Note: the PDK is modified. The flow below ran on ASAP7 with modified .lib files, in which the cells' delays, pin capacitances and power were randomly rescaled. The results are therefore not those of the original ASAP7. The other PDK files (.lef, .gds, wire RC) are unchanged.

## src/rtl/pipe_result_collector_pkg.sv

```systemverilog
`default_nettype none
// ============================================================================
// pipe_result_collector_pkg : shared widths, pipeline latency, clog2 helper
// Rev 1.0
// ============================================================================
package pipe_result_collector_pkg;

  localparam int c_DATA_WIDTH   = 8;
  // Register count of the extracted i -> r0 -> r1 -> o pipeline.
  localparam int c_PIPE_LATENCY = 2;

  function automatic int clog2(input int value);
    int r;
    r = 0;
    while ((1 << r) < value) r++;
    return r;
  endfunction

endpackage
`default_nettype wire

```

## src/rtl/pipe_result_collector_if.sv

```systemverilog
`default_nettype none
// ============================================================================
// pipe_result_collector_if : upstream sideband, result word and consumer port
// Rev 1.0
// ============================================================================
interface pipe_result_collector_if #(
  parameter int DATA_WIDTH = 8,
  parameter int CNT_WIDTH  = 8
) ();

  logic                  in_vld;
  logic [DATA_WIDTH-1:0] din;
  logic [DATA_WIDTH-1:0] dout;
  logic                  dout_vld;
  logic                  dout_rd;
  logic                  full;
  logic [CNT_WIDTH-1:0]  drop_cnt;

  modport master (
    output in_vld, din, dout_rd,
    input  dout, dout_vld, full, drop_cnt
  );

  modport slave (
    input  in_vld, din, dout_rd,
    output dout, dout_vld, full, drop_cnt
  );

endinterface
`default_nettype wire

```

## src/rtl/pipe_result_fifo.sv

```systemverilog
`default_nettype none
// ============================================================================
// pipe_result_fifo : DEPTH x DATA_WIDTH first-word-fall-through FIFO
// Rev 1.0
// ============================================================================
module pipe_result_fifo
  import pipe_result_collector_pkg::*;
#(
  parameter int DATA_WIDTH = c_DATA_WIDTH,
  parameter int DEPTH      = 4
) (
  input  logic                    clk,
  input  logic                    rst_n,
  input  logic                    push,
  input  logic                    pop,
  input  logic [DATA_WIDTH-1:0]   din,
  output logic [DATA_WIDTH-1:0]   dout,
  output logic [clog2(DEPTH):0]   occ,
  output logic                    full
);

  localparam int                c_PTR_W    = clog2(DEPTH);
  localparam logic [c_PTR_W:0]  c_FULL_OCC = (c_PTR_W + 1)'(DEPTH);

  logic [DATA_WIDTH-1:0] r_mem [DEPTH];
  logic [c_PTR_W-1:0]    r_wr_ptr;
  logic [c_PTR_W-1:0]    r_rd_ptr;
  logic [c_PTR_W:0]      r_occ;

  // The caller guarantees push only when not full (or with a pop) and pop only when non-empty.
  always_ff @(posedge clk or negedge rst_n) begin
    if (!rst_n) begin
      for (int i = 0; i < DEPTH; i++) r_mem[i] <= '0;
      r_wr_ptr <= '0;
      r_rd_ptr <= '0;
      r_occ    <= '0;
    end else begin
      if (push) begin
        r_mem[r_wr_ptr] <= din;
        r_wr_ptr        <= r_wr_ptr + 1'b1;
      end
      if (pop) r_rd_ptr <= r_rd_ptr + 1'b1;
      case ({push, pop})
        2'b10:   r_occ <= r_occ + 1'b1;
        2'b01:   r_occ <= r_occ - 1'b1;
        default: r_occ <= r_occ;
      endcase
    end
  end

  assign dout = r_mem[r_rd_ptr];
  assign occ  = r_occ;
  assign full = (r_occ == c_FULL_OCC);

endmodule
`default_nettype wire

```

## src/rtl/pipe_result_collector.sv

```systemverilog
`default_nettype none
// ============================================================================
// pipe_result_collector : aligns in_vld with pipeline results, queues them, counts drops
// Rev 1.0
// ============================================================================
module pipe_result_collector
  import pipe_result_collector_pkg::*;
#(
  parameter int DATA_WIDTH   = c_DATA_WIDTH,
  parameter int PIPE_LATENCY = c_PIPE_LATENCY,
  parameter int DEPTH        = 4,
  parameter int CNT_WIDTH    = 8
) (
  input  logic                     clk,
  input  logic                     rst_n,
  pipe_result_collector_if.slave   bus
);

  localparam int c_OCC_W = clog2(DEPTH) + 1;

  logic [PIPE_LATENCY-1:0] r_vld_dly;
  logic [CNT_WIDTH-1:0]    r_drop_cnt;
  logic [c_OCC_W-1:0]      w_occ;
  logic [DATA_WIDTH-1:0]   w_dout;
  logic                    w_full;
  logic                    w_vld;
  logic                    w_match;
  logic                    w_pop;
  logic                    w_push;
  logic                    w_drop;

  generate
    if (PIPE_LATENCY == 1) begin : g_dly_single
      always_ff @(posedge clk or negedge rst_n) begin
        if (!rst_n) r_vld_dly <= '0;
        else        r_vld_dly <= bus.in_vld;
      end
    end else begin : g_dly_shift
      always_ff @(posedge clk or negedge rst_n) begin
        if (!rst_n) r_vld_dly <= '0;
        else        r_vld_dly <= {r_vld_dly[PIPE_LATENCY-2:0], bus.in_vld};
      end
    end
  endgenerate

  assign w_match = r_vld_dly[PIPE_LATENCY-1];
  assign w_vld   = (w_occ != '0);
  assign w_pop   = w_vld & bus.dout_rd;
  // A pop frees the head slot in the same cycle, so a full FIFO can still take the word.
  assign w_push  = w_match & (~w_full | w_pop);
  assign w_drop  = w_match & w_full & ~w_pop;

  always_ff @(posedge clk or negedge rst_n) begin
    if (!rst_n)                            r_drop_cnt <= '0;
    else if (w_drop && (r_drop_cnt != '1)) r_drop_cnt <= r_drop_cnt + 1'b1;
  end

  pipe_result_fifo #(
    .DATA_WIDTH (DATA_WIDTH),
    .DEPTH      (DEPTH)
  ) u_fifo (
    .clk   (clk),
    .rst_n (rst_n),
    .push  (w_push),
    .pop   (w_pop),
    .din   (bus.din),
    .dout  (w_dout),
    .occ   (w_occ),
    .full  (w_full)
  );

  assign bus.dout     = w_dout;
  assign bus.dout_vld = w_vld;
  assign bus.full     = w_full;
  assign bus.drop_cnt = r_drop_cnt;

endmodule
`default_nettype wire

```

## src/flat_wrapper.sv

```systemverilog
// flat-port wrapper written by rule: the top's interface ports become plain ports
module pipe_result_collector_flat import pipe_result_collector_pkg::*;
#(
  parameter int DATA_WIDTH   = c_DATA_WIDTH,
  parameter int PIPE_LATENCY = c_PIPE_LATENCY,
  parameter int DEPTH        = 4,
  parameter int CNT_WIDTH    = 8
)
  (clk, rst_n, bus_in_vld, bus_din, bus_dout_rd, bus_dout, bus_dout_vld, bus_full, bus_drop_cnt);
  pipe_result_collector_if #(.DATA_WIDTH(DATA_WIDTH), .CNT_WIDTH(CNT_WIDTH)) bus_i ();
  input  logic clk;
  input  logic rst_n;
  input wire logic [$bits(bus_i.in_vld)-1:0] bus_in_vld;
  input wire logic [$bits(bus_i.din)-1:0] bus_din;
  input wire logic [$bits(bus_i.dout_rd)-1:0] bus_dout_rd;
  output wire logic [$bits(bus_i.dout)-1:0] bus_dout;
  output wire logic [$bits(bus_i.dout_vld)-1:0] bus_dout_vld;
  output wire logic [$bits(bus_i.full)-1:0] bus_full;
  output wire logic [$bits(bus_i.drop_cnt)-1:0] bus_drop_cnt;
  assign bus_i.in_vld = bus_in_vld;
  assign bus_i.din = bus_din;
  assign bus_i.dout_rd = bus_dout_rd;
  assign bus_dout = bus_i.dout;
  assign bus_dout_vld = bus_i.dout_vld;
  assign bus_full = bus_i.full;
  assign bus_drop_cnt = bus_i.drop_cnt;
  pipe_result_collector #(.DATA_WIDTH(DATA_WIDTH), .PIPE_LATENCY(PIPE_LATENCY), .DEPTH(DEPTH), .CNT_WIDTH(CNT_WIDTH)) u_core (.clk(clk), .rst_n(rst_n), .bus(bus_i));
endmodule
```

## config.mk

```make
export PLATFORM = asap7
export DESIGN_NAME = pipe_result_collector_flat
export DESIGN_NICKNAME = d
export VERILOG_FILES = /design/src/rtl/pipe_result_collector_pkg.sv /design/src/rtl/pipe_result_collector_if.sv /design/src/rtl/pipe_result_fifo.sv /design/src/rtl/pipe_result_collector.sv /design/src/flat_wrapper.sv
export SDC_FILE = /design/constraint.sdc
export NUM_CORES = 1
export LEC_CHECK = 0
export BUFFER_PORTS_ARGS = -buffer_cell BUFx2_ASAP7_75t_R
export CORE_ASPECT_RATIO = 0.9
export CORE_MARGIN = 3
export CORE_UTILIZATION = 48
export CORNER = TC
export CTS_BUF_LIST = BUFx16f_ASAP7_75t_R
export CTS_CLUSTER_SIZE = 30
export DETAILED_ROUTE_END_ITERATION = 8
export GPL_TIMING_DRIVEN = 0
export PLACE_DENSITY_LB_ADDON = 0.05
export SLEW_MARGIN = 40
export SYNTH_ARGS = -nofsm -noshare
export SYNTH_HDL_FRONTEND = slang
export SYNTH_SLANG_ARGS = --single-unit
export TC_NLDM_LIB_FILES = /design/modified/asap7sc7p5t_AO_RVT_TT_nldm_211120.lib /design/modified/asap7sc7p5t_INVBUF_RVT_TT_nldm_220122.lib /design/modified/asap7sc7p5t_OA_RVT_TT_nldm_211120.lib /design/modified/asap7sc7p5t_SIMPLE_RVT_TT_nldm_211120.lib /design/modified/asap7sc7p5t_SEQ_RVT_TT_nldm_220123.lib
```

## constraint.sdc

```tcl
# times in ps, capacitances in fF
create_clock -name clk -period 390 [get_ports clk]
set_input_delay 58.5 -clock clk [delete_from_list [all_inputs] [get_ports clk]]
set_output_delay 58.5 -clock clk [all_outputs]
set_load 0.5 [all_outputs]
```

## asap7_excerpts/config.mk

```make
# Some lines of asap7/config.mk
# A value set with ?= is a default, which the design's own settings replace.
export DONT_USE_CELLS          = *x1p*_ASAP7* *xp*_ASAP7*
export DONT_USE_CELLS          += SDF* ICG*
export IO_PLACER_H             ?= M4
export IO_PLACER_V             ?= M5
export MIN_ROUTING_LAYER       ?= M2
export MIN_CLK_ROUTING_LAYER   ?= M4
export MAX_ROUTING_LAYER       ?= M7
```

## asap7_excerpts/tech.lef

```lef
# Some lines of asap7/lef/asap7_tech_1x_201209.lef
LAYER M2
  TYPE ROUTING ;
  DIRECTION HORIZONTAL ;
  WIDTH 0.018 ;
  PITCH 0.045 0.036 ;
END M2
LAYER M3
  TYPE ROUTING ;
  DIRECTION VERTICAL ;
  PITCH 0.036 ;
  WIDTH 0.018 ;
END M3
LAYER M4
  TYPE ROUTING ;
  DIRECTION HORIZONTAL ;
  PITCH 0.048 ;
  WIDTH 0.024 ;
END M4
LAYER M5
  TYPE ROUTING ;
  DIRECTION VERTICAL ;
  PITCH 0.048 ;
  WIDTH 0.024 ;
END M5
LAYER M6
  TYPE ROUTING ;
  DIRECTION HORIZONTAL ;
  PITCH 0.064 ;
  WIDTH 0.032 ;
END M6
LAYER M7
  TYPE ROUTING ;
  DIRECTION VERTICAL ;
  PITCH 0.064 ;
  WIDTH 0.032 ;
  TYPE ROUTING ;
  DIRECTION VERTICAL ;
END M7
# Some lines of asap7/lef/asap7sc7p5t_28_R_1x_220121a.lef
SITE asap7sc7p5t
  CLASS CORE ;
  SIZE 0.054 BY 0.270 ;
END asap7sc7p5t
```

## asap7_excerpts/setRC.tcl

```tcl
# Some lines of asap7/setRC.tcl
# Resistance in kohm and capacitance in fF, per um of wire. Final timing uses extracted values instead.
set_layer_rc -layer M2 -resistance 4.62311E-02 -capacitance 1.84542E-01
set_layer_rc -layer M3 -resistance 3.63251E-02 -capacitance 1.53955E-01
set_layer_rc -layer M4 -resistance 2.03083E-02 -capacitance 1.89434E-01
set_layer_rc -layer M5 -resistance 1.93005E-02 -capacitance 1.71593E-01
set_layer_rc -layer M6 -resistance 1.18619E-02 -capacitance 1.76146E-01
set_layer_rc -layer M7 -resistance 1.25311E-02 -capacitance 1.47030E-01
set_wire_rc -signal -resistance 3.23151E-02 -capacitance 1.73323E-01
set_wire_rc -clock -resistance 5.13971E-02 -capacitance 1.44549E-01
```

## asap7_excerpts/modified/cells.lib

```liberty
/* modified .lib (not the original values) */
/* Excerpt of the modified library that the flow read. It holds, for a selection of cell families,
   the type with the most instances after synthesis. Some cells of the worst setup path after
   synthesis are included. Delay tables are given for some arcs of that path, cut to the rows and
   columns near its slews and loads. Where several tables fit an arc's edges, the slowest sets its
   delay; tables that set no delay on this path are left out. Further tables are examples, with
   their first few index points only. All files have the units and conditions of the first. Other
   cells, attributes and tables are omitted. */
/* /design/modified/asap7sc7p5t_AO_RVT_TT_nldm_211120.lib (modified) */
library (asap7sc7p5t_AO_RVT_TT_nldm_211120) {
  delay_model : table_lookup;
  capacitive_load_unit (1,ff);
  leakage_power_unit : "1pW";
  time_unit : "1ps";
  voltage_unit : "1V";
  nom_voltage : 0.7;
  lu_table_template (delay_template_7x7_x1) {
    variable_1 : input_net_transition;
    variable_2 : total_output_net_capacitance;
  }
  power_lut_template (power_template_7x7_x1) {
    variable_1 : input_transition_time;
    variable_2 : total_output_net_capacitance;
  }
  cell (AO21x1_ASAP7_75t_R) {
    area : 0.08748;
    leakage_power () {
      value : 151.666;
    }
    pin (Y) {
      direction : output;
      function : "(A1 * A2) + (B)";
      timing () {
        related_pin : "B";
        timing_sense : positive_unate;
        timing_type : combinational;
        when : "(!A1 * A2)";
        cell_fall (delay_template_7x7_x1) {
          index_1 ("10, 20");
          index_2 ("0.72, 1.44, 2.88");
          values ( \
            "21.8378, 24.8588, 30.0697", \
            "24.3712, 27.3721, 32.5916" \
          );
        }
      }
      internal_power () {
        related_pin : "B";
        when : "(!A1 * !A2)";
        rise_power (power_template_7x7_x1) {
          index_1 ("5, 10, 20");
          index_2 ("0.72, 1.44");
          values ( \
            "0.0929862, 0.0967159", \
            "0.089159, 0.092678", \
            "0.0854091, 0.0883749" \
          );
        }
      }
    }
    pin (A1) {
      direction : input;
      capacitance : 0.583826;
      rise_capacitance : 0.583826;
      fall_capacitance : 0.574853;
    }
    pin (A2) {
      direction : input;
      capacitance : 0.598521;
      rise_capacitance : 0.598521;
      fall_capacitance : 0.59809;
    }
    pin (B) {
      direction : input;
      capacitance : 0.599274;
      rise_capacitance : 0.592735;
      fall_capacitance : 0.599274;
    }
  }
}
/* /design/modified/asap7sc7p5t_INVBUF_RVT_TT_nldm_220122.lib (modified) */
library (asap7sc7p5t_INVBUF_RVT_TT_nldm_211120) {
  lu_table_template (delay_template_7x7_x1) {
    variable_1 : input_net_transition;
    variable_2 : total_output_net_capacitance;
  }
  cell (BUFx2_ASAP7_75t_R) {
    area : 0.0729;
    pin (Y) {
      direction : output;
      function : "A";
      timing () {
        related_pin : "A";
        timing_sense : positive_unate;
        timing_type : combinational;
        cell_fall (delay_template_7x7_x1) {
          index_1 ("20, 40");
          index_2 ("2.88, 5.76");
          values ( \
            "40.2287, 48.0233", \
            "50.1324, 58.0585" \
          );
        }
      }
    }
    pin (A) {
      direction : input;
      capacitance : 0.443452;
      rise_capacitance : 0.443452;
      fall_capacitance : 0.443411;
    }
  }
  cell (BUFx6f_ASAP7_75t_R) {
    area : 0.1458;
    leakage_power () {
      value : 560.703;
    }
    pin (Y) {
      direction : output;
      function : "A";
    }
    pin (A) {
      direction : input;
      capacitance : 0.998382;
      rise_capacitance : 0.997403;
      fall_capacitance : 0.998382;
    }
  }
  cell (INVx1_ASAP7_75t_R) {
    area : 0.04374;
    leakage_power () {
      value : 99.7597;
    }
    pin (Y) {
      direction : output;
      function : "!A";
    }
    pin (A) {
      direction : input;
      capacitance : 0.694319;
      rise_capacitance : 0.694319;
      fall_capacitance : 0.694005;
    }
  }
  cell (INVx2_ASAP7_75t_R) {
    area : 0.05832;
    pin (Y) {
      direction : output;
      function : "!A";
      timing () {
        related_pin : "A";
        timing_sense : negative_unate;
        timing_type : combinational;
        cell_fall (delay_template_7x7_x1) {
          index_1 ("20, 40, 80, 160");
          index_2 ("2.88, 5.76, 11.52");
          values ( \
            "11.2903, 15.7528, 23.8633", \
            "15.029, 21.0814, 30.2439", \
            "19.9283, 28.3972, 40.6899", \
            "26.2195, 37.765, 54.6249" \
          );
        }
      }
    }
    pin (A) {
      direction : input;
      capacitance : 1.33595;
      rise_capacitance : 1.33595;
      fall_capacitance : 1.3346;
    }
  }
}
/* /design/modified/asap7sc7p5t_OA_RVT_TT_nldm_211120.lib (modified) */
library (asap7sc7p5t_OA_RVT_TT_nldm_211120) {
  lu_table_template (delay_template_7x7_x1) {
    variable_1 : input_net_transition;
    variable_2 : total_output_net_capacitance;
  }
  cell (OA211x2_ASAP7_75t_R) {
    area : 0.11664;
    pin (Y) {
      direction : output;
      function : "(A1 * B * C) + (A2 * B * C)";
      timing () {
        related_pin : "A2";
        timing_sense : positive_unate;
        timing_type : combinational;
        cell_fall (delay_template_7x7_x1) {
          index_1 ("20, 40");
          index_2 ("1.44, 2.88");
          values ( \
            "34.0038, 37.7603", \
            "40.3313, 44.0412" \
          );
        }
      }
    }
    pin (A1) {
      direction : input;
      capacitance : 0.385593;
      rise_capacitance : 0.381667;
      fall_capacitance : 0.385593;
    }
    pin (A2) {
      direction : input;
      capacitance : 0.408357;
      rise_capacitance : 0.408154;
      fall_capacitance : 0.408357;
    }
    pin (B) {
      direction : input;
      capacitance : 0.311111;
      rise_capacitance : 0.311111;
      fall_capacitance : 0.306164;
    }
    pin (C) {
      direction : input;
      capacitance : 0.319519;
      rise_capacitance : 0.319519;
      fall_capacitance : 0.312726;
    }
  }
  cell (OA21x2_ASAP7_75t_R) {
    area : 0.10206;
    leakage_power () {
      value : 247.173;
    }
    pin (Y) {
      direction : output;
      function : "(A1 * B) + (A2 * B)";
    }
    pin (A1) {
      direction : input;
      capacitance : 0.4382;
      rise_capacitance : 0.432245;
      fall_capacitance : 0.4382;
    }
    pin (A2) {
      direction : input;
      capacitance : 0.462064;
      rise_capacitance : 0.4613;
      fall_capacitance : 0.462064;
    }
    pin (B) {
      direction : input;
      capacitance : 0.452397;
      rise_capacitance : 0.452397;
      fall_capacitance : 0.446438;
    }
  }
}
/* /design/modified/asap7sc7p5t_SIMPLE_RVT_TT_nldm_211120.lib (modified) */
library (asap7sc7p5t_SIMPLE_RVT_TT_nldm_211120) {
  lu_table_template (delay_template_7x7_x1) {
    variable_1 : input_net_transition;
    variable_2 : total_output_net_capacitance;
  }
  power_lut_template (power_template_7x7_x1) {
    variable_1 : input_transition_time;
    variable_2 : total_output_net_capacitance;
  }
  cell (AND3x1_ASAP7_75t_R) {
    area : 0.08748;
    leakage_power () {
      value : 121.92;
    }
    pin (Y) {
      direction : output;
      function : "(A * B * C)";
      timing () {
        related_pin : "A";
        timing_sense : positive_unate;
        timing_type : combinational;
        cell_rise (delay_template_7x7_x1) {
          index_1 ("5, 10, 20");
          index_2 ("0.72, 1.44");
          values ( \
            "23.4364, 27.4836", \
            "24.8229, 28.9207", \
            "27.8897, 31.8696" \
          );
        }
      }
    }
    pin (A) {
      direction : input;
      capacitance : 0.524882;
      rise_capacitance : 0.524301;
      fall_capacitance : 0.524882;
    }
    pin (B) {
      direction : input;
      capacitance : 0.492183;
      rise_capacitance : 0.492183;
      fall_capacitance : 0.48158;
    }
    pin (C) {
      direction : input;
      capacitance : 0.491538;
      rise_capacitance : 0.491538;
      fall_capacitance : 0.479957;
    }
  }
  cell (NAND2x1_ASAP7_75t_R) {
    area : 0.08748;
    leakage_power () {
      value : 122.256;
    }
    pin (Y) {
      direction : output;
      function : "(!A) + (!B)";
      timing () {
        related_pin : "A";
        timing_sense : negative_unate;
        timing_type : combinational;
        cell_rise (delay_template_7x7_x1) {
          index_1 ("5, 10, 20");
          index_2 ("0.72, 1.44");
          values ( \
            "15.3581, 19.7451", \
            "17.8969, 22.4279", \
            "23.311, 27.7567" \
          );
        }
      }
      internal_power () {
        related_pin : "B";
        rise_power (power_template_7x7_x1) {
          index_1 ("5, 10");
          index_2 ("0.72, 1.44, 2.88");
          values ( \
            "0.158994, 0.165319, 0.170441", \
            "0.152739, 0.157694, 0.163426" \
          );
        }
      }
    }
    pin (A) {
      direction : input;
      capacitance : 0.970379;
      rise_capacitance : 0.970379;
      fall_capacitance : 0.934892;
    }
    pin (B) {
      direction : input;
      capacitance : 0.970524;
      rise_capacitance : 0.969066;
      fall_capacitance : 0.970524;
    }
  }
  cell (NOR2x1_ASAP7_75t_R) {
    area : 0.08748;
    leakage_power () {
      value : 113.247;
    }
    pin (Y) {
      direction : output;
      function : "(!A * !B)";
      timing () {
        related_pin : "A";
        timing_sense : negative_unate;
        timing_type : combinational;
        cell_rise (delay_template_7x7_x1) {
          index_1 ("5, 10");
          index_2 ("0.72, 1.44, 2.88");
          values ( \
            "12.2499, 15.953, 23.2483", \
            "14.2345, 17.9669, 25.3" \
          );
        }
      }
    }
    pin (A) {
      direction : input;
      capacitance : 0.911238;
      rise_capacitance : 0.877006;
      fall_capacitance : 0.911238;
    }
    pin (B) {
      direction : input;
      capacitance : 0.925634;
      rise_capacitance : 0.925634;
      fall_capacitance : 0.923386;
    }
  }
  cell (OR3x1_ASAP7_75t_R) {
    area : 0.08748;
    leakage_power () {
      value : 185.719;
    }
    pin (Y) {
      direction : output;
      function : "(A) + (B) + (C)";
      timing () {
        related_pin : "A";
        timing_sense : positive_unate;
        timing_type : combinational;
        cell_rise (delay_template_7x7_x1) {
          index_1 ("5, 10, 20");
          index_2 ("0.72, 1.44");
          values ( \
            "15.6995, 19.3107", \
            "17.6769, 21.2812", \
            "21.0694, 24.6824" \
          );
        }
      }
    }
    pin (A) {
      direction : input;
      capacitance : 0.490952;
      rise_capacitance : 0.490952;
      fall_capacitance : 0.489212;
    }
    pin (B) {
      direction : input;
      capacitance : 0.459041;
      rise_capacitance : 0.449647;
      fall_capacitance : 0.459041;
    }
    pin (C) {
      direction : input;
      capacitance : 0.459279;
      rise_capacitance : 0.449008;
      fall_capacitance : 0.459279;
    }
  }
  cell (TIEHIx1_ASAP7_75t_R) {
    area : 0.04374;
    leakage_power () {
      value : 1.28894;
    }
    pin (H) {
      direction : output;
      function : "1";
    }
  }
  cell (XNOR2x2_ASAP7_75t_R) {
    area : 0.16038;
    leakage_power () {
      value : 418.67;
    }
    pin (Y) {
      direction : output;
      function : "(A * B) + (!A * !B)";
      timing () {
        related_pin : "A";
        timing_sense : positive_unate;
        timing_type : combinational;
        when : "B";
        cell_rise (delay_template_7x7_x1) {
          index_1 ("5, 10");
          index_2 ("1.44, 2.88");
          values ( \
            "24.5785, 28.7265", \
            "25.8744, 30.0219" \
          );
        }
      }
    }
    pin (A) {
      direction : input;
      capacitance : 1.10883;
      rise_capacitance : 1.10397;
      fall_capacitance : 1.10883;
    }
    pin (B) {
      direction : input;
      capacitance : 1.072;
      rise_capacitance : 1.072;
      fall_capacitance : 0.952778;
    }
  }
}
/* /design/modified/asap7sc7p5t_SEQ_RVT_TT_nldm_220123.lib (modified) */
library (asap7sc7p5t_SEQ_RVT_TT_nldm_220123) {
  lu_table_template (delay_template_7x7) {
    variable_1 : input_net_transition;
    variable_2 : total_output_net_capacitance;
  }
  power_lut_template (passive_power_template_7x1) {
    variable_1 : input_transition_time;
  }
  cell (DFFASRHQNx1_ASAP7_75t_R) {
    area : 0.37908;
    leakage_power () {
      value : 288.555;
    }
    pin (QN) {
      direction : output;
      function : "IQN";
      timing () {
        related_pin : "CLK";
        timing_sense : non_unate;
        timing_type : rising_edge;
        cell_rise (delay_template_7x7) {
          index_1 ("5, 10");
          index_2 ("0.72, 1.44");
          values ( \
            "52.3117, 57.6021", \
            "54.0709, 59.3595" \
          );
        }
      }
    }
    pin (CLK) {
      direction : input;
      capacitance : 0.499931;
      rise_capacitance : 0.499931;
      fall_capacitance : 0.497984;
      internal_power () {
        when : "(!D * !RESETN * !SETN * !QN)";
        rise_power (passive_power_template_7x1) {
          index_1 ("5, 10, 20");
          values ( \
            "0.154868, 0.153183, 0.150352" \
          );
        }
      }
    }
    pin (D) {
      direction : input;
      capacitance : 0.606613;
      rise_capacitance : 0.606613;
      fall_capacitance : 0.603455;
    }
    pin (RESETN) {
      direction : input;
      capacitance : 0.798973;
      rise_capacitance : 0.798973;
      fall_capacitance : 0.79631;
    }
    pin (SETN) {
      direction : input;
      capacitance : 1.16581;
      rise_capacitance : 1.16342;
      fall_capacitance : 1.16581;
    }
    ff (IQN,IQNN) {
      clear : "!SETN";
      clocked_on : "CLK";
      next_state : "!D";
      preset : "!RESETN";
    }
  }
}
```

(results with the modified .lib)
# Yosys cells after proc, flatten, opt, wreduce, memory -nomap -nowiden
# Index checks and enable logic that the tools add are counted.
# totals
ram_bits	0
memories	0
ff_bits	49
latch_bits	0
input_bits	12
out_inout_bits	18
word_cells	41
rom_bits	0
# op_classes
shift	0
n_mux	7
addsub	5
eq_ne	4
n_div	0
reduce_logical	4
bitwise	9
magnitude_cmp	3
multipliers	0
# ops
op	n
$bwmux W32	1
$mux W8	3
$bmux W8 S2	1
$demux W8 S2	1
$add A8 B1 Y8 const B	1
$ne A8 B8 Y1 const B	1
$ge A3 B3 Y1 const B	2
$not A2 Y3	2
$pmux W3 S2	1
$add A2 B1 Y2 const B	2
$and A1 B1 Y1	4
$add A3 B1 Y3 const B	1
$eq A3 B3 Y1 const B	1
$lt A3 B1 Y1 const B	1
$reduce_bool A3 Y1	1
$sub A3 B1 Y3 const B	1
$eq A2 B1 Y1 const B	1
$eq A2 B2 Y1 const B	1
$logic_and A1 B1 Y1	2
$not A1 Y1	2
$reduce_bool A2 Y1	1
$or A1 B1 Y1	1

# Longest topological paths before layout
# depth
ltp_word	6
depth_mapped	7
depth_no_buf	4

# Hierarchy
# From an unflattened synthesis, not the netlist that was laid out.
# unflattened
cells_unflattened	252
hier_area_um2	37.310
# by_module_without_submodules
module	seq_area_each_um2	area_per_inst_um2	cells_per_inst	n_inst
pipe_result_fifo	14.784	29.976	203	1
pipe_result_collector	3.791	7.334	49	1

# Least setup slack after synthesis
# OpenSTA, ideal clock, no wires.
# synth_timing
path_type	flip-flop to output port
startpoint	register u_core.u_fifo.r_rd_ptr[0]
endpoint	output port bus_dout[0]
path_slack_ps	96.4
required_time_ps	331.5
path_stages_with_launch	6
n_path_buf	2
t_arrival_ps	235.1
cell_sequence	DFFASRHQNx1 > BUFx2 > INVx2 > BUFx2 > OA211x2 > AO21x1
# synth_via
elab_chain_cells	4
# synth_lines
element	line	source
from (decl)	pipe_result_fifo.sv:27	logic [c_PTR_W-1:0] r_rd_ptr;
from (signal assigned)	pipe_result_fifo.sv:42	if (pop) r_rd_ptr <= r_rd_ptr + 1'b1;
$not A2 Y3 (implied by the code)	pipe_result_fifo.sv:51	assign dout = r_mem[r_rd_ptr];
$bmux W8 S2	pipe_result_fifo.sv:51	
$mux W8 (implied by the code) (2 in series)	pipe_result_fifo.sv:51	
to (decl)	flat_wrapper.sv:16	output wire logic [$bits(bus_i.dout)-1:0] bus_dout;
# No other way between the ends. The select of a mux whose other input is x is not followed.

# Worst setup path in the final report
# layout_timing
startpoint	register u_core.u_fifo.r_rd_ptr[0]
endpoint	output port bus_dout[6]
# Same word-level chain as after synthesis.

# Cells and area after synthesis, for the excerpt's cell types
# synth_cells_by_type
lib_cell	n	total_area_um2
DFFASRHQNx1	49	18.575
NAND2x1	31	2.712
INVx1	30	1.312
AO21x1	25	2.187
OA21x2	19	1.939
AND3x1	19	1.662
NOR2x1	14	1.225
XNOR2x2	8	1.283
OA211x2	8	0.933
BUFx6f	7	1.021
OR3x1	7	0.612
BUFx2	5	0.364
INVx2	1	0.058
TIEHIx1	1	0.044
other types (19)	41	4.943
all cells	265	38.870

# Cell delays on the worst setup path before layout
# OpenSTA, ideal clock, no wires.
# synth_launch
path_type	flip-flop to output port
launch_clk_at_ps	0.0
# synth_arcs
lib_cell	arc	edge_in_out	in_slew_ps	load_cap_fF	cell_delay_ps	out_arrival_ps
DFFASRHQNx1	CLK->QN	rise->rise	0.0	0.44	48.5	48.5
BUFx2	A->Y	rise->rise	16.7	6.84	49.0	97.5
INVx2	A->Y	rise->fall	50.4	8.21	27.2	124.7
BUFx2	A->Y	fall->fall	32.4	5.24	52.8	177.5
OA211x2	A2->Y	fall->fall	33.6	0.60	36.1	213.7
AO21x1	B->Y	fall->fall	12.1	0.50	21.4	235.1
# synth_path_end
t_arrival_ps	235.1
required_time_ps	331.5
path_slack_ps	96.4

(results with the modified .lib)
==> results.md <==
* Gpl congestion at 0.545
* Clock Latency Late Sink at 61 ps
* Total Routed Length at 737 µm
* Dpl cells at 403
* Clock slew at reported path FFs at 17 ps
* Critical Path AT at 317 ps
* WL/cell at 1.78 µm
* Final Skew at 3.41 ps
* Critical path's slowest cell: DFFASRHQNx1
* Mapped Cells at 265
* Synth cell types at 33
* Final WS setup at 14.8 ps
* Post-synthesis adder-cell area fraction at 0%
* Share of cells above drive strength 1 at 31.4%
* Remaining global-route overflow at 0
* Fin crit share at 96.2%
* M2 Wirelength at 307 µm
* Final nets at 364
* Leakage at 0.0425 µW
* XOR/XNOR share of the synthesized area at 4.16%
* Final min period at 375 ps
* Largest family of logic cells by synthesized area: simple AND/OR/NAND/NOR gates
* Core Region at 76.5 µm²
* Synth cell count leaders: DFFASRHQNx1 (49), NAND2x1 (31), INVx1 (30)
* Worst slew pin tran at 100 ps
* Setup TNS at 0 ps
* Max cap viols at 0
* First-pass iteration count of the detailed router at 4
* Num CTS Buffers at 5
* Dominant cell type by area after synthesis: DFFASRHQNx1
* Crit path max fanout at 10
* Final Instance Area at 47.4 µm²
* Initial Util at 50.8%
* CTS tree: built
* Post-synthesis compound-gate area fraction at 19.1%
* Synth Cell Area at 38.9 µm²
* CP delay by family, top: buffers and inverters
* Top sig layer: M5
* Synth Register Bits at 49
* Final hold vios at 0
* Die height at 14.5 µm
* CTS Hold Bufs at 0
* Synthesized area per cell at 0.147 µm²
* Buf/Inv on CP at 3
* CTS Sinks at 49
* Detail Placement HPWL at 561 µm
* DR WL M3 at 343 µm
* Number of diodes at 0
* Initial DRC Count at 39
* Vias in the first global route at 2391
* H-tree lvl count at 2
* GRT Total Usage at 4.02%
* Worst-path cell chain: INVx2, BUFx4f, OA211x2, AO21x1, BUFx2
* FMAX at 2.66 GHz
* Most common cell in the netlist: DFFASRHQNx1
* Die X at 15.5 µm
* First-pass GRT wire length at 1180 µm
* Synth top area cells: DFFASRHQNx1 (48%), NAND2x1 (7.0%), AO21x1 (5.6%)
* Placement Setup Slack at 38.1 ps
* Ports at 30
* Fillers at 431
* PD cells at 13500 mW/mm²
* Rel. slew slack at 68.7%
* Crit path largest cell delay at 81 ps
* Routed M4 length at 66 µm
* Post-place instance area at 45.4 µm²
* Area delta synth->final at 22.0%
* CP Class: flop to primary output
* Ys Warns at 1
* Clock Path Buffers at 2
* Die area at 225 µm²
* Final non-filler cell total at 413
* Async S/R FF share, synth at 100%
* Remaining antenna violation count at 0
* Worst Path Required at 332 ps
* Simple-Gate Fraction of Synth Area at 20.7%
* Root buf cell: BUFx16f
* Hold Crit Class: input port to flop
* # rows at 30
* Startpoint kind of the worst setup timing path: flop
* Detailed-route via count at 2526
* Status: complete, no violations
* DRC at 0
* CP Capture Type: primary output
* Final setup fails at 0
* Final core utilization at 62.0%
* Unrepaired setup endpoints after global routing: no
* Slew Viols, Final at 0
* Port Buffers at 28
* Drt via density at 6.12
* Post-synth top area share at 47.8%
* Maximum vdd ir drop at 4.82 mV
* Main synth FF type: DFFASRHQNx1
* Sequential share of the synthesized area at 47.8%
* Pin count of the biggest net entering global routing at 22
==> layout by cell type, fill, tap and decap left out, types with 3 or more instances in the layout <==
cell          n
OA21x2       19
OR2x2         3
XNOR2x2       8
AO21x2       10
TIEHIx1      49
BUFx6f        7
DFFASRHQNx1  49
OA211x2       8
OR3x1         7
AND3x1       19
OR4x1         6
NAND2x1      31
BUFx16f       7
NOR2x1       14
BUFx2        30
BUFx3         5
INVx1        32
OAI21x1       4
AO21x1       25
==> flip-flops by register name, indices dropped and copies added, names as in the netlist <==
register	flops
u_core.u_fifo.r_mem	32
u_core.bus.drop_cnt	8
u_core.u_fifo.occ	3
u_core.r_vld_dly	2
u_core.u_fifo.r_rd_ptr	2
u_core.u_fifo.r_wr_ptr	2
==> path summary, 6_finish.rpt <==
check,endpoint,cells after the start,startpoint,slack [ps]
worst max-delay path,bus_dout[6],5,u_core.u_fifo.r_rd_ptr[0],15
worst min-delay path,u_core.r_vld_dly[0],1,bus_in_vld,5
worst max register to register,u_core.u_fifo.r_mem[22],6,u_core.r_vld_dly[1],75
worst min register to register,u_core.r_vld_dly[1],1,u_core.r_vld_dly[0],47
max in group asynchronous,u_core.u_fifo.r_rd_ptr[0],3,rst_n,265
min in group asynchronous,u_core.u_fifo.r_mem[31],1,rst_n,8
==> metal layers <==
metal	track usage, %	vias to the layer above
M2	9.15	1385
M1	-	992
M7	0	-
M3	7.78	130
M4	1.63	19
M5	0.920	0
M6	0	0
==> cell type report <==
cell class	instances	area [µm²]	area share (%)
Inverter	31	1.37	2.89
Clock inverter	3	0.160	0.338
Timing Repair Buffer	33	2.97	6.27
Clock buffer	5	1.60	3.38
Tie cell	49	2.14	4.52
Multi-Input combinational cell	168	17.1	36.0
Tap cell	60	1.75	3.69
Buffer	15	1.76	3.72
Sequential cell	49	18.6	39.2
==> timing repair <==
action,4_1_cts,5_1_grt
resized for setup,2,0
setup buffers,1,2
setup endpoints to repair,8,5
==> metrics by stage <==
step,hold slack (ps),total power [µW]
floorplan,36.9,458
global placement,47.3,525
detailed placement,48.0,530
CTS,3.98,646
global route,2.29,675
finish,5.29,642
==> cells by family (layout without fill, tap and decap cells) <==
family                 count (synthesis)  in the layout
flip-flops                            49             49
buffers and inverters                 47             87
XOR/XNOR                              10             10
AO/OA/AOI/OAI                         71             71
AND/OR/NAND/NOR                       87             87
other                                  1             49
==> power breakdown <==
part / internal [µW] / total, µW / switching [µW]
Clock: 56.7 / 113 / 56.2
Sequential: 137 / 179 / 42.2
Combinational: 175 / 350 / 176
Total: 368 / 642 / 274
No activity file was read; power rests on OpenSTA's default activity.
